==> src/rtl/instr_issuer.sv <==
// Instruction issuer: buffers a short program and hands it one word at a time to the control unit.
// Build macro INSTR_ISSUER_STEP_EN adds a `step` input and a STALL state for single-stepping.
module instr_issuer #(
  parameter int DEPTH   = 16,
  parameter int AW      = 4,
  parameter int TIMEOUT = 8
) (
  input  logic          clock,
  input  logic          Rest,
  input  logic          load_en,
  input  logic [15:0]   load_data,
  input  logic          clear,
  input  logic          start,
  input  logic          abort,
  input  logic          Done,
`ifdef INSTR_ISSUER_STEP_EN
  input  logic          step,
`endif
  output logic [15:0]   instruction,
  output logic          Run,
  output logic          busy,
  output logic          finished,
  output logic          err,
  output logic [1:0]    err_code,
  output logic [AW-1:0] pc,
  output logic [AW:0]   prog_len,
  output logic [2:0]    o_dbg_state
);
  // Handshake: Run is the valid and instruction is stable while it is high; Done is a one-cycle
  // completion strobe that only counts in ISSUE, and Run is low the cycle after Done is sampled.
  localparam int CW = $clog2(TIMEOUT + 1);
  localparam logic [AW:0]   LEN_FULL = (AW+1)'(DEPTH);
  localparam logic [CW-1:0] T_LAST   = CW'(TIMEOUT - 1);

  typedef enum logic [2:0] {
    S_IDLE   = 3'd0,
    S_CHECK  = 3'd1,
    S_ISSUE  = 3'd2,
    S_ADV    = 3'd3,
    S_FINISH = 3'd4
`ifdef INSTR_ISSUER_STEP_EN
    , S_STALL = 3'd5
`endif
  } state_t;

  state_t        r_state;
  logic [15:0]   r_buf [DEPTH];
  logic [15:0]   r_instr;
  logic          r_run;
  logic          r_busy;
  logic          r_finished;
  logic          r_err;
  logic [1:0]    r_err_code;
  logic [AW-1:0] r_pc;
  logic [AW:0]   r_len;
  logic [CW-1:0] r_tcnt;

  logic          w_loadable;
  logic          w_wr_en;
  logic          w_last;
  logic [15:0]   w_cur;

  assign w_loadable = (r_state == S_IDLE) || (r_state == S_FINISH);
  assign w_wr_en    = !Rest && w_loadable && load_en && !clear && (r_len != LEN_FULL);
  assign w_last     = ({1'b0, r_pc} == (r_len - 1'b1));
  assign w_cur      = r_buf[r_pc];

  // Buffer contents are don't-care after reset, so the array carries no reset.
  always_ff @(posedge clock) begin
    if (w_wr_en) r_buf[r_len[AW-1:0]] <= load_data;
  end

  always_ff @(posedge clock) begin
    if (Rest) begin
      r_state    <= S_IDLE;
      r_instr    <= '0;
      r_run      <= 1'b0;
      r_busy     <= 1'b0;
      r_finished <= 1'b0;
      r_err      <= 1'b0;
      r_err_code <= 2'b00;
      r_pc       <= '0;
      r_len      <= '0;
      r_tcnt     <= '0;
    end else if (abort && r_busy) begin
      // Abort beats Done and any pending check; pc and err keep their values.
      r_state <= S_IDLE;
      r_run   <= 1'b0;
      r_busy  <= 1'b0;
      r_tcnt  <= '0;
    end else begin
      case (r_state)
        S_IDLE, S_FINISH: begin
          if (clear) begin
            r_len      <= '0;
            r_err      <= 1'b0;
            r_err_code <= 2'b00;
            r_finished <= 1'b0;
          end else if (load_en) begin
            if (r_len == LEN_FULL) begin
              r_err      <= 1'b1;
              r_err_code <= 2'b11;
            end else begin
              r_len <= r_len + 1'b1;
            end
          end else if (start && !r_err) begin
            if (r_len == '0) begin
              r_state    <= S_FINISH;
              r_finished <= 1'b1;
            end else begin
              r_pc       <= '0;
              r_finished <= 1'b0;
              r_busy     <= 1'b1;
              r_state    <= S_CHECK;
            end
          end
        end
        S_CHECK: begin
          r_instr <= w_cur;
          if (w_cur[15]) begin
            r_err      <= 1'b1;
            r_err_code <= 2'b01;
            r_busy     <= 1'b0;
            r_state    <= S_IDLE;
          end else begin
            r_run   <= 1'b1;
            r_tcnt  <= '0;
            r_state <= S_ISSUE;
          end
        end
        S_ISSUE: begin
          if (Done) begin
            r_run  <= 1'b0;
            r_tcnt <= '0;
            if (w_last) begin
              r_finished <= 1'b1;
              r_busy     <= 1'b0;
              r_state    <= S_FINISH;
            end else begin
              r_pc <= r_pc + 1'b1;
`ifdef INSTR_ISSUER_STEP_EN
              r_state <= S_STALL;
`else
              r_state <= S_ADV;
`endif
            end
          end else if (r_tcnt == T_LAST) begin
            r_run      <= 1'b0;
            r_tcnt     <= '0;
            r_err      <= 1'b1;
            r_err_code <= 2'b10;
            r_busy     <= 1'b0;
            r_state    <= S_IDLE;
          end else begin
            r_tcnt <= r_tcnt + 1'b1;
          end
        end
        // One idle cycle after Done gives the control unit a Run-low gap before the next CHECK.
        S_ADV: r_state <= S_CHECK;
`ifdef INSTR_ISSUER_STEP_EN
        S_STALL: begin
          if (step) r_state <= S_CHECK;
        end
`endif
        default: r_state <= S_IDLE;
      endcase
    end
  end

  assign instruction = r_instr;
  assign Run         = r_run;
  assign busy        = r_busy;
  assign finished    = r_finished;
  assign err         = r_err;
  assign err_code    = r_err_code;
  assign pc          = r_pc;
  assign prog_len    = r_len;
  assign o_dbg_state = r_state;
endmodule

==> config.mk <==
export PLATFORM = asap7
export DESIGN_NAME = instr_issuer
export DESIGN_NICKNAME = d
export VERILOG_FILES = /design/src/rtl/instr_issuer.sv
export SDC_FILE = /design/constraint.sdc
export NUM_CORES = 1
export LEC_CHECK = 0
export ABC_AREA = 1
export BUFFER_PORTS_ARGS = -buffer_cell BUFx2_ASAP7_75t_R
export CORE_UTILIZATION = 55
export CORNER = TC
export CTS_CLUSTER_SIZE = 25
export DETAILED_ROUTE_END_ITERATION = 8
export PLACE_DENSITY = 0.77
export REMOVE_ABC_BUFFERS = 1
export SLEW_MARGIN = 20
export SYNTH_ARGS = -nofsm -noshare
export SYNTH_HDL_FRONTEND = slang
export SYNTH_SLANG_ARGS = --single-unit
==> constraint.sdc <==
# times in ps, capacitances in fF
create_clock -name clock -period 558 [get_ports clock]
set_input_delay 111.6 -clock clock [delete_from_list [all_inputs] [get_ports clock]]
set_output_delay 111.6 -clock clock [all_outputs]
set_load 2 [all_outputs]
==> asap7_excerpts/config.mk <==
# Some lines of asap7/config.mk
# The design's config.mk overrides what is set with ?=.
export DONT_USE_CELLS          = *x1p*_ASAP7* *xp*_ASAP7*
export DONT_USE_CELLS          += SDF* ICG*
export IO_PLACER_H             ?= M4
export IO_PLACER_V             ?= M5
export PLACE_DENSITY ?= 0.60
export MIN_ROUTING_LAYER       ?= M2
export MIN_CLK_ROUTING_LAYER   ?= M4
export MAX_ROUTING_LAYER       ?= M7
==> asap7_excerpts/tech.lef <==
# Some lines of asap7/lef/asap7_tech_1x_201209.lef
LAYER M1
  TYPE ROUTING ;
  DIRECTION VERTICAL ;
  PITCH 0.036 ;
  WIDTH 0.018 ;
END M1
LAYER M2
  TYPE ROUTING ;
  DIRECTION HORIZONTAL ;
  WIDTH 0.018 ;
  PITCH 0.045 0.036 ;
END M2
LAYER M3
  TYPE ROUTING ;
  DIRECTION VERTICAL ;
  PITCH 0.036 ;
  WIDTH 0.018 ;
END M3
LAYER M4
  TYPE ROUTING ;
  DIRECTION HORIZONTAL ;
  PITCH 0.048 ;
  WIDTH 0.024 ;
END M4
LAYER M5
  TYPE ROUTING ;
  DIRECTION VERTICAL ;
  PITCH 0.048 ;
  WIDTH 0.024 ;
END M5
LAYER M6
  TYPE ROUTING ;
  DIRECTION HORIZONTAL ;
  PITCH 0.064 ;
  WIDTH 0.032 ;
END M6
LAYER M7
  TYPE ROUTING ;
  DIRECTION VERTICAL ;
  PITCH 0.064 ;
  WIDTH 0.032 ;
  TYPE ROUTING ;
  DIRECTION VERTICAL ;
END M7
# Some lines of asap7/lef/asap7sc7p5t_28_R_1x_220121a.lef
SITE asap7sc7p5t
  CLASS CORE ;
  SIZE 0.054 BY 0.270 ;
END asap7sc7p5t
==> asap7_excerpts/setRC.tcl <==
# Some lines of asap7/setRC.tcl
# kohm/um and fF/um, for estimates until the routed wires are extracted.
set_layer_rc -layer M2 -resistance 4.62311E-02 -capacitance 1.84542E-01
set_layer_rc -layer M3 -resistance 3.63251E-02 -capacitance 1.53955E-01
set_layer_rc -layer M4 -resistance 2.03083E-02 -capacitance 1.89434E-01
set_layer_rc -layer M5 -resistance 1.93005E-02 -capacitance 1.71593E-01
set_layer_rc -layer M6 -resistance 1.18619E-02 -capacitance 1.76146E-01
set_layer_rc -layer M7 -resistance 1.25311E-02 -capacitance 1.47030E-01
set_wire_rc -signal -resistance 3.23151E-02 -capacitance 1.73323E-01
set_wire_rc -clock -resistance 5.13971E-02 -capacitance 1.44549E-01
==> asap7_excerpts/cells.lib <==
/* An excerpt, not the whole library; the values are those that the flow read. Cells: for some kinds
   of gate, the type with the most total area after synthesis of run 1. It also covers part of the
   worst setup path after synthesis of run 1. Delay tables are given for some arcs of that path, cut
   to the rows and columns near its slews and loads. Of an arc's conditions, only those that set its
   delay on the path are kept. Units and nominal conditions, the same in each file, are given once.
   Everything else is left out. */
/* asap7/lib/NLDM/asap7sc7p5t_AO_RVT_TT_nldm_211120.lib.gz */
library (asap7sc7p5t_AO_RVT_TT_nldm_211120) {
  delay_model : table_lookup;
  capacitive_load_unit (1,ff);
  leakage_power_unit : "1pW";
  time_unit : "1ps";
  voltage_unit : "1V";
  nom_temperature : 25;
  nom_voltage : 0.7;
  operating_conditions (PVT_0P7V_25C) {
    process : 1;
    temperature : 25;
    voltage : 0.7;
  }
  cell (AO21x1_ASAP7_75t_R) {
    area : 0.08748;
    leakage_power () {
      value : 121.333;
    }
    pin (Y) {
      direction : output;
      function : "(A1 * A2) + (B)";
    }
    pin (A1) {
      direction : input;
      capacitance : 0.556025;
    }
    pin (A2) {
      direction : input;
      capacitance : 0.57002;
    }
    pin (B) {
      direction : input;
      capacitance : 0.570737;
    }
  }
}
/* asap7/lib/NLDM/asap7sc7p5t_INVBUF_RVT_TT_nldm_220122.lib.gz */
library (asap7sc7p5t_INVBUF_RVT_TT_nldm_211120) {
  lu_table_template (delay_template_7x7_x1) {
    variable_1 : input_net_transition;
    variable_2 : total_output_net_capacitance;
  }
  cell (BUFx4f_ASAP7_75t_R) {
    area : 0.11664;
    pin (Y) {
      direction : output;
      function : "A";
      timing () {
        related_pin : "A";
        timing_sense : positive_unate;
        timing_type : combinational;
        cell_rise (delay_template_7x7_x1) {
          index_1 ("5, 10, 20");
          index_2 ("5.76, 11.52, 23.04");
          values ( \
            "19.7201, 25.7617, 37.3911", \
            "21.4667, 27.5154, 39.1462", \
            "24.7324, 30.7449, 42.3014" \
          );
        }
      }
    }
    pin (A) {
      direction : input;
      capacitance : 1.00419;
    }
  }
  cell (INVx5_ASAP7_75t_R) {
    area : 0.10206;
    pin (Y) {
      direction : output;
      function : "!A";
      timing () {
        related_pin : "A";
        timing_sense : negative_unate;
        timing_type : combinational;
        cell_fall (delay_template_7x7_x1) {
          index_1 ("20, 40");
          index_2 ("2.88, 5.76, 11.52");
          values ( \
            "8.99907, 11.9048, 16.3926", \
            "11.7272, 15.7942, 21.9666" \
          );
        }
      }
    }
    pin (A) {
      direction : input;
      capacitance : 2.90749;
    }
  }
}
/* asap7/lib/NLDM/asap7sc7p5t_OA_RVT_TT_nldm_211120.lib.gz */
library (asap7sc7p5t_OA_RVT_TT_nldm_211120) {
  lu_table_template (delay_template_7x7_x1) {
    variable_1 : input_net_transition;
    variable_2 : total_output_net_capacitance;
  }
  cell (OAI21x1_ASAP7_75t_R) {
    area : 0.11664;
    leakage_power () {
      value : 140.085;
    }
    pin (Y) {
      direction : output;
      function : "(!A1 * !A2) + (!B)";
      timing () {
        related_pin : "B";
        timing_sense : negative_unate;
        timing_type : combinational;
        when : "(!A1 * A2)";
        cell_rise (delay_template_7x7_x1) {
          index_1 ("5, 10, 20");
          index_2 ("0.72, 1.44");
          values ( \
            "5.88369, 7.38164", \
            "7.60253, 9.22537", \
            "10.0604, 12.2765" \
          );
        }
      }
    }
    pin (A1) {
      direction : input;
      capacitance : 1.1124;
    }
    pin (A2) {
      direction : input;
      capacitance : 0.952497;
    }
    pin (B) {
      direction : input;
      capacitance : 1.25069;
    }
  }
}
/* asap7/lib/NLDM/asap7sc7p5t_SEQ_RVT_TT_nldm_220123.lib */
library (asap7sc7p5t_SEQ_RVT_TT_nldm_220123) {
  lu_table_template (delay_template_7x7) {
    variable_1 : input_net_transition;
    variable_2 : total_output_net_capacitance;
  }
  cell (DFFHQNx1_ASAP7_75t_R) {
    area : 0.2916;
    leakage_power () {
      value : 229.737;
    }
    pin (QN) {
      direction : output;
      function : "IQN";
      timing () {
        related_pin : "CLK";
        timing_sense : non_unate;
        timing_type : rising_edge;
        cell_fall (delay_template_7x7) {
          index_1 ("5, 10");
          index_2 ("1.44, 2.88");
          values ( \
            "50.6291, 58.9449", \
            "52.3665, 60.6831" \
          );
        }
      }
    }
    pin (CLK) {
      direction : input;
      capacitance : 0.474736;
    }
    pin (D) {
      direction : input;
      capacitance : 0.558822;
    }
    ff (IQN,IQNN) {
      clocked_on : "CLK";
      next_state : "!D";
    }
  }
}
/* asap7/lib/NLDM/asap7sc7p5t_SIMPLE_RVT_TT_nldm_211120.lib.gz */
library (asap7sc7p5t_SIMPLE_RVT_TT_nldm_211120) {
  lu_table_template (delay_template_7x7_x1) {
    variable_1 : input_net_transition;
    variable_2 : total_output_net_capacitance;
  }
  cell (AND2x4_ASAP7_75t_R) {
    area : 0.1458;
    pin (Y) {
      direction : output;
      function : "(A * B)";
      timing () {
        related_pin : "B";
        timing_sense : positive_unate;
        timing_type : combinational;
        cell_rise (delay_template_7x7_x1) {
          index_1 ("5, 10, 20");
          index_2 ("2.88, 5.76, 11.52");
          values ( \
            "18.6756, 22.2682, 28.5449", \
            "20.1789, 23.7591, 30.0405", \
            "23.3771, 26.9482, 33.2286" \
          );
        }
      }
    }
    pin (A) {
      direction : input;
      capacitance : 1.02282;
    }
    pin (B) {
      direction : input;
      capacitance : 0.986417;
    }
  }
  cell (NAND2x1_ASAP7_75t_R) {
    area : 0.08748;
    leakage_power () {
      value : 91.2355;
    }
    pin (Y) {
      direction : output;
      function : "(!A) + (!B)";
    }
    pin (A) {
      direction : input;
      capacitance : 0.990183;
    }
    pin (B) {
      direction : input;
      capacitance : 0.990331;
    }
  }
  cell (NAND2x2_ASAP7_75t_R) {
    area : 0.1458;
    pin (Y) {
      direction : output;
      function : "(!A) + (!B)";
      timing () {
        related_pin : "A";
        timing_sense : negative_unate;
        timing_type : combinational;
        cell_rise (delay_template_7x7_x1) {
          index_1 ("5, 10, 20");
          index_2 ("1.44, 2.88, 5.76");
          values ( \
            "10.308, 13.3441, 19.0595", \
            "12.0015, 14.9962, 20.89", \
            "15.6461, 18.69, 24.5359" \
          );
        }
      }
    }
    pin (A) {
      direction : input;
      capacitance : 1.92205;
    }
    pin (B) {
      direction : input;
      capacitance : 2.03952;
    }
  }
}
# Cells and area after synthesis of run 1, for the excerpt's cell types
synth_cell_usage:
  columns: ["cell_type", "n", "area_um2"]
  rows:
  - ["DFFHQNx1", 298, 86.897]
  - ["AO21x1", 339, 29.656]
  - ["OAI21x1", 164, 19.129]
  - ["NAND2x1", 163, 14.259]
  - ["BUFx4f", 17, 1.983]
  - ["AND2x4", 8, 1.166]
  - ["NAND2x2", 3, 0.437]
  - ["INVx5", 1, 0.102]
  - ["types not in the excerpt (24)", 608, 55.958]
  - ["total", 1601, 209.588]

# Slew, load and delay along the worst setup path after synthesis of run 1
# Ideal clock, no wire load.
synth_launch:
  path_kind: "register -> register"
  launch_clock_arrival_ps: 0.0
synth_path_arcs:
  columns: ["cell_type", "arc", "edge_in_out", "input_slew_ps", "load_cap_fF", "cell_delay_ps"]
  rows:
  - ["DFFHQNx1", "CLK -> QN", "rise -> fall", 0.0, 2.34, 54.1]
  - ["BUFx12f", "A -> Y", "fall -> fall", 31.2, 8.73, 26.2]
  - ["NAND2x2", "A -> Y", "fall -> rise", 11.1, 4.88, 19.5]
  - ["INVx5", "A -> Y", "rise -> fall", 28.4, 6.79, 14.5]
  - ["NAND2x2", "B -> Y", "fall -> rise", 16.0, 6.28, 22.4]
  - ["INVx4", "A -> Y", "rise -> fall", 35.7, 6.95, 17.8]
  - ["NAND2x2", "B -> Y", "fall -> rise", 19.9, 2.16, 15.1]
  - ["AND3x4", "A -> Y", "rise -> rise", 20.2, 9.30, 38.3]
  - ["AND3x4", "A -> Y", "rise -> rise", 28.7, 3.94, 33.6]
  - ["AND2x4", "B -> Y", "rise -> rise", 17.1, 4.62, 24.6]
  - ["BUFx4f", "A -> Y", "rise -> rise", 16.0, 9.89, 27.8]
  - ["NAND2x1", "B -> Y", "rise -> fall", 25.7, 1.25, 13.3]
  - ["OAI21x1", "B -> Y", "fall -> rise", 15.4, 0.56, 8.5]
synth_capture:
  arrival_time_ps: 315.7
  t_required_ps: 536.6
  slack_ps: 220.9

==> summary.md, run 1 <==
The logs give 1 for the total number of yosys warnings and 530 ps for the arrival time at the worst endpoint. The residual antenna-violating net count after detailed routing is 0, and the number of diodes is 0. Summed over all nets, the half-perimeter wirelength after detailed placement is 2398 um. The tools report the max-slew headroom at the worst pin as 0.3217. For the internal power summed over all cells, the log shows 1121 uW. Once placement completed, the tool counted placed cells totaling 1671.

The startpoint identified for the worst register-to-register timing path is prog_len[0]. The run gives 112.0 ps as the worst slack after detailed placement. The finished layout holds 1732 standard cells, fillers aside.

The logs give 2.549 mV for the worst vdd rail ir drop and 298 for the sink count of the clock tree. The die covers 463.1 sq um. Synthesis handed over a netlist of 1601 instances. The switching fraction of total power was 0.2494; the clock network latency to the later pin of the worst-skew pair was 96 ps.

On the final layout, the worst hold slack is 51.27 ps. In this run the most critical hold path is launched from r_buf[6][11]. The floorplan step set the die width to 21.52 um.

The most used flip-flop cell after synthesis is DFFHQNx1. The run gives 0.4146 as the sequential area share after synthesis. Hold repair after CTS inserted 0 buffers. The global routing usage summed across all routing layers is 0.1066, and the clock transition at the registers of the reported paths is 16 ps. The path type of the worst min-delay path is reg2reg. Global route total overflow: 0.

57 I/O pins were placed. The critical path data required time came out at 636 ps. Relative to the synthesized area, the layout overhead comes to 2.727%. Summing over every cut layer, the via total after detailed routing is 13440. The worst setup path is launched from a flop.

Entering global routing, the biggest net connects 68 pins. The tools report the H-tree depth as 2. For the first-pass detailed-route iteration total, the log shows 3.

The sequential power share is 0.527. For the max-slew violation total from the final report, the log shows 0. The endpoint identified for the worst register-to-register timing path is r_buf[6][9]. The number of clock buffers inserted by TritonCTS is 36, and the time the final worst path needs with I/O delays and setup is 452.1 ps. TritonCTS built the clock tree. The synthesized netlist contains 32 unique library cells. The worst hold path cell count was 1. The core region is 379.0 sq um. Buffers added to address setup during post-CTS repair amount to 0. For the clock tree buffer depth, the log shows 3. The effective utilization at floorplan is 0.5531, and the largest clock skew in the final design is 7.004 ps.

The net count reported at finish is 1588. The wire length of the first global-routing pass came out at 6405 um. Dividing the detail-routed via count by the number of cells gives 7.761. The switching power is 372.5 uW.

In this run the static leakage power is 0.2085 uW. The root buffer cell chosen for the clock tree is BUFx4. The tools report the destination of the worst hold path as r_buf[6][11].

The quantity of gates resized following cts is 0, and the synthesized area per cell is 0.1309 sq um. The combinational fraction of design power came out at 0.129. The length in cells of the worst reg-to-reg path is 10. The tools report the clock network power share as 0.344. The top cell types in the final layout, fill and taps aside, are 339 x AO21x1, 296 x DFFHQNx1, 164 x OAI21x1.

Dividing the detail-routed wire length by the instance count gives 2.329 um. Measured along the y axis, the die boundary spans 21.52 um. Based on the critical path, the design can be clocked at up to 2212 MHz. The run gives 12400 as the number of global-route vias before repair. The share of cells above drive strength 1 is 0.1669. The aggregate routed wire length came out at 4034 um. The most frequent standard cell in the layout excluding fill and tap cells was AO21x1. In this run the core area contains 72 standard-cell rows. Setup violations remaining at the end of the flow were counted as 0. The maximum fanout along the worst path came out at 32. The worst setup path is captured at a flop. The number of violations of the max-capacitance limit came out at 0. The worst-case setup margin in the final layout came out at 105.9 ps.

The tools report the final RePlAce weighted congestion as 0.5440. Setup repair after global routing left no endpoint under its margin. Proportion of register bits with asynchronous set or reset after synthesis: 0. The setup path with the least slack is of type reg2reg.

In this run, synthesis produced a sequential element count of 298. Period utilization: 0.8102. The flow ran to the end, and the final reports show no timing, DRC or antenna violations. The areal power density over the cells is 6937 nW/um^2. For this run, design rule violations remaining after detail routing come to 0. At the pin with the least slew margin, the transition time is 217.1 ps. Counting the fill cells in the layout gives 1990. The number of endpoints with negative hold slack in the final report is 0. The netlist area before placement was 209.6 sq um; the count of buffers from port buffering was 56. Setup slack on the worst reg-to-reg path comes out at 106 ps.

The tools report the DRC violation total after the first TritonRoute iteration as 191.
-- worst max-delay path: stages, from the launching register on --
cell	delay, ps
DFFHQNx1	89
NAND2x2	42
INVx5	18
NAND2x2	26
INVx4	28
NAND2x2	21
AND3x4	51
AND3x4	43
AND2x4	56
NAND2x1	22
OAI21x1	12
-- power by group through the flow --
stage               sequential (uW)  clock (uW)  combinational (uW)
floorplan                       806           0                 156
global placement                807           0                 189
detailed placement              808           0                 192
CTS                             788         516                 193
global route                    790         538                 202
finish                          787         514                 192
-- stage by stage --
stage	cell area [sq um]	power, uW	util	setup TNS [ps]
after floorplan	197.2	961.6	-	-16045
final	215.3	1494	0.5681	0
after CTS	215.3	1496	0.5681	0
after detailed placement	206.5	999.6	0.5449	0
after global placement	206.5	996.0	0.5449	0
after global routing	215.3	1531	0.5681	0
-- per-layer routing --
metal  vias to the layer above  wire [um]  global-route usage
M1                        5268          -                   -
M2                        7457       1589              0.2574
M3                         633       2021              0.2232
M4                          84        346             0.01784
M5                           0         77             0.01838
M6                           0          0                   0
M7                           -          0                   0
-- synthesized netlist by cell type, types with 3 or more instances --
cell / n / area, sq um
AO21x1: 339 / 29.66
DFFHQNx1: 298 / 86.90
OAI21x1: 164 / 19.13
NAND2x1: 163 / 14.26
NOR2x1: 159 / 13.91
BUFx2: 95 / 6.926
AOI21x1: 78 / 9.098
INVx1: 72 / 3.149
AND2x2: 48 / 4.199
AO21x2: 28 / 2.858
BUFx3: 22 / 1.925
OR3x1: 22 / 1.925
AND3x1: 18 / 1.575
BUFx4f: 17 / 1.983
OA22x2: 16 / 2.333
OA21x2: 11 / 1.123
AND3x4: 10 / 2.041
AND2x4: 8 / 1.166
BUFx12f: 6 / 1.575
NAND3x1: 6 / 0.9623
AO221x1: 3 / 0.4374
NAND2x2: 3 / 0.4374
XOR2x2: 3 / 0.4811
-- cells by family after synthesis --
| logic type | synth area share |
|---|---|
| AO/OA/AOI/OAI | 0.3123 |
| buffers and inverters | 0.07569 |
| flip-flops | 0.4146 |
| XOR/XNOR | 0.003061 |
| AND/OR/NAND/NOR | 0.1944 |
-- registers in the layout, indices dropped and copies added, names as in the netlist, named ones only --
name,count
err,1
busy,1
err_code,2
r_buf,256
Run,1
o_dbg_state,3
pc,4
prog_len,5
finished,1
instruction,16
r_tcnt,4
-- worst max-delay path by stage --
stage | to | start | cells past startpoint
final | r_buf[6][9] | prog_len[0] | 10
after global placement | r_buf[5][12] | Rest | 7
after floorplan | err_code[0] | flop | 8
after CTS | r_buf[6][11] | prog_len[0] | 10
after detailed placement | r_buf[6][10] | Rest | 7
after global routing | r_buf[2][11] | prog_len[0] | 10
-- area by class of cell --
| class | count | area, sq um | share of cell area |
|---|---|---|---|
| clock inverters | 3 | 0.2187 | 0.001016 |
| multi-input cells | 1087 | 106.8 | 0.4962 |
| well taps | 144 | 4.199 | 0.01950 |
| clock buffers | 58 | 8.602 | 0.03995 |
| flip-flops and latches | 298 | 86.94 | 0.4038 |
| repair buffers | 66 | 5.016 | 0.02330 |
| inverters | 76 | 3.499 | 0.01625 |
(Power assumes the default switching activity.)
==> run 2, diff against run 1 <==
Settings changed: ABC_AREA 1 to 0, PLACE_DENSITY 0.77 to 0.8.
Clock period 558 ps to 390 ps, I/O delays scaled along.
==> run 2 against run 1 <==
Effect of this change: flip-flop and latch count unchanged; clock skew up 0.60 ps; combinational power rose to 5.1 times the previous value; critical path type unchanged; critical endpoint is now instruction[13].
==> summary.md, run 2 <==
The largest clock skew in the final design came out at 7.605 ps. The longest clock path from root to sink contains 3 buffers. In this run the remaining antenna-violating nets after routing total 0. The combined buffer and inverter count along the critical path is 2, and the total design power is 2921 uW.

The cell area reported after detailed placement was 209.2 sq um; the share of cells above drive strength 1 was 0.2919. At the later pin of the worst-skew pair, clock insertion delay measures 97 ps. In this run, distinct cell masters in the synthesized netlist total 34.

The number of storage elements in the synthesis netlist was 298; the sequential area share after synthesis was 0.4216. Once detailed placement completed, the half-perimeter wirelength came to 2682 um. For this design, the slowest cell found on the critical path is DFFHQNx3.

Die area: 456.2 sq um. Ranked by total cell area, the synthesized netlist is headed by DFFHQNx1 42%, AO21x1 9.8%, NAND2x1 8.9%. The DRC violation total after the first TritonRoute iteration was 409. The proportion of register bits with asynchronous set or reset after synthesis was 0; the residual DRC count was 0.

The overall via count from detail_route is 14210, and the number of fill cells is 1864. The tools report the effective utilization at floorplan as 0.5562. The tools report the total number of yosys warnings as 1. The critical path is of the reg2reg type. Setup slack on the critical path of the routed design comes to 20.38 ps. At the pin with the least slew margin, the transition time is 143.7 ps.

The fraction of the core area covered by cells at the end of the flow was 0.5881. The critical path data required time was 478 ps; the sink count of the clock tree was 298. Vertical die dimension: 21.36 um. Using the TritonRoute via totals, the vias-per-cell ratio works out to 7.731. Areal power density over the cells: 13400 nW/um^2.

The tools report the arrival time at the worst endpoint as 457 ps. In the synthesized netlist the dominant register cell turns out to be DFFHQNx1. The worst setup path is captured at a flop. Setup repair after global routing left no endpoint under its margin. The number of standard cells after synthesis is 1668, and the maximum fanout along the worst path is 33.

The run gives 12670 as the number of global-route vias before repair. During I/O placement, the number of pins put on the boundary was 57. The dominant cell type by count on the critical path is OA211x2.

The logs give 0.5854 for the final RePlAce weighted congestion and 4121 um for the aggregate routed wire length. The tool flagged a number of max-cap violations equal to 0. The period utilization was 0.9477; the H-tree depth was 2. The run gives 5.555 mV as the worst vdd rail ir drop. Before antenna repair, the detailed router went through 4 iterations.

The mapped netlist covers 206.1 sq um. From synthesis to final layout, the design area changed by 5.729%. The total core area came out at 370.6 sq um.

The number of buffers inserted to repair setup after CTS was 0; the fraction of post-synthesis cell area in the top cell type by area was 0.4216. The global routing usage summed across all routing layers was 0.1076. Setup violations remaining at the end of the flow were counted as 0. The flow ran to the end, and the final reports show no timing, DRC or antenna violations. The time the final worst path needs with I/O delays and setup came out at 369.6 ps. STA classifies the critical path startpoint as a flop.

The first global-routing pass estimated 6423 um of wire. The count of buffers from port buffering was 56; the largest incremental delay on the critical path was 83 ps. Entering global routing, the biggest net connects 52 pins. The logs give 0 for the number of diodes and 1696 for the net count reported at finish.

The total overflow left after global routing is 0. The tools report the leakage power of the design as 0.2200 uW. The max-slew headroom at the worst pin was 0.5511. The routed length per instance was 2.242 um; the achievable clock frequency was 2705 MHz.

The kind of cell adding the most delay to the critical path was compound AO/OA/AOI/OAI gates. The number of endpoints with negative hold slack in the final report was 0; the number of flip-flops under the largest register name was 256. The post-route cell area was 217.9 sq um; the number of clock buffers inserted by TritonCTS was 36.

In this run the horizontal extent of the chip is 21.36 um. OpenSTA, run right after detailed placement, puts the worst setup slack at 38.33 ps. The most frequent standard cell in the layout excluding fill and tap cells is DFFHQNx1.

TritonCTS built the clock tree. By instance count, the leading cell after synthesis is DFFHQNx1. After clock tree synthesis, the clock-pin slew on the worst setup and hold paths is 16 ps. The run gives 20 ps as the setup slack on the worst flop-to-flop path. Dividing the synthesized area by the synthesized cell count gives 0.1236 sq um. The number of gates resized after CTS was 0. The largest total area in the synthesized netlist belongs to DFFHQNx1.

In the layout the commonest cells are 296 x DFFHQNx1, 230 x AO21x1, 209 x NAND2x1. The worst hold path belongs to the class in2reg. The tools report the clock root buffer as BUFx4.

In this run the core area contains 71 standard-cell rows. Counting instances in the post-synthesis netlist gives the leading cell types as 298 x DFFHQNx1, 230 x AO21x1, 209 x NAND2x1. The max-slew violation total from the final report was 0. The critical path goes through BUFx6f, INVx1, OA211x2, AO21x1, OA211x2, OR3x1, AND3x1.
[run 2: changes by cell type in the layout (fill, tap and decap cells not counted), moves of 21 or more]
cell,before,now
OR3x1,22,79
NAND2x1,163,209
AO21x1,339,230
AND2x2,48,17
INVx1,70,173
OAI21x1,164,8
OA211x2,2,138
AO21x2,28,0
NOR2x1,159,136
OA21x2,11,155
AND3x1,18,49
AOI21x1,78,4
BUFx6f,1,22
[run 2: worst paths after layout]
path / startpoint / to / cells past startpoint
min reg2reg: finished / finished / 3
max reg2reg: flop / instruction[13] / 7
min: abort / busy / 3
max: flop / instruction[13] / 7
[run 2: final cells by class]
type,instances,area (sq um),share of cell area
flip-flops and latches,298,86.96,0.3990
well taps,142,4.141,0.01900
clock inverters,2,0.1458,0.0006690
clock buffers,59,8.515,0.03907
repair buffers,102,9.375,0.04302
multi-input cells,1058,101.0,0.4634
inverters,177,7.815,0.03586
[run 2: kinds of logic after synthesis]
logic type             after synthesis  share of synthesized area
buffers and inverters              312                    0.08848
AO/OA/AOI/OAI                      544                     0.2665
flip-flops                         298                     0.4216
XOR/XNOR                             8                   0.006366
AND/OR/NAND/NOR                    506                     0.2171
[run 2: tightest hold or removal path, cell delays in order]
cell and delay, ps:
BUFx2 17, OR3x1 18, OAI21x1 9
[run 2: power breakdown]
group,internal (uW),switching (uW),total (uW)
Sequential,1130,86.4,1220
Clock,402,316,719
Combinational,514,468,982
[run 2: per-stage QoR]
step / setup TNS [ps] / hold slack (ps) / cells
after floorplan: -22181 / 63.13 / 1533
after global routing: 0 / 9.719 / 1838
after CTS: 0 / 9.322 / 1838
after detailed placement: 0 / 64.62 / 1776
after global placement: 0 / 63.14 / 1776
final: 0 / 12.87 / 1838
[run 2: per-layer routing]
| metal | track usage | wire, um |
|---|---|---|
| M6 | 0 | 0 |
| M5 | 0.01865 | 73 |
| M2 | 0.2650 | 1591 |
| M3 | 0.2164 | 1962 |
| M4 | 0.02303 | 492 |
| M7 | 0 | 0 |
[run 2: repair_timing]
action,CTS,global route
hold buffers,1,0
endpoints found under the setup margin,0,0
hold endpoints to repair,1,0
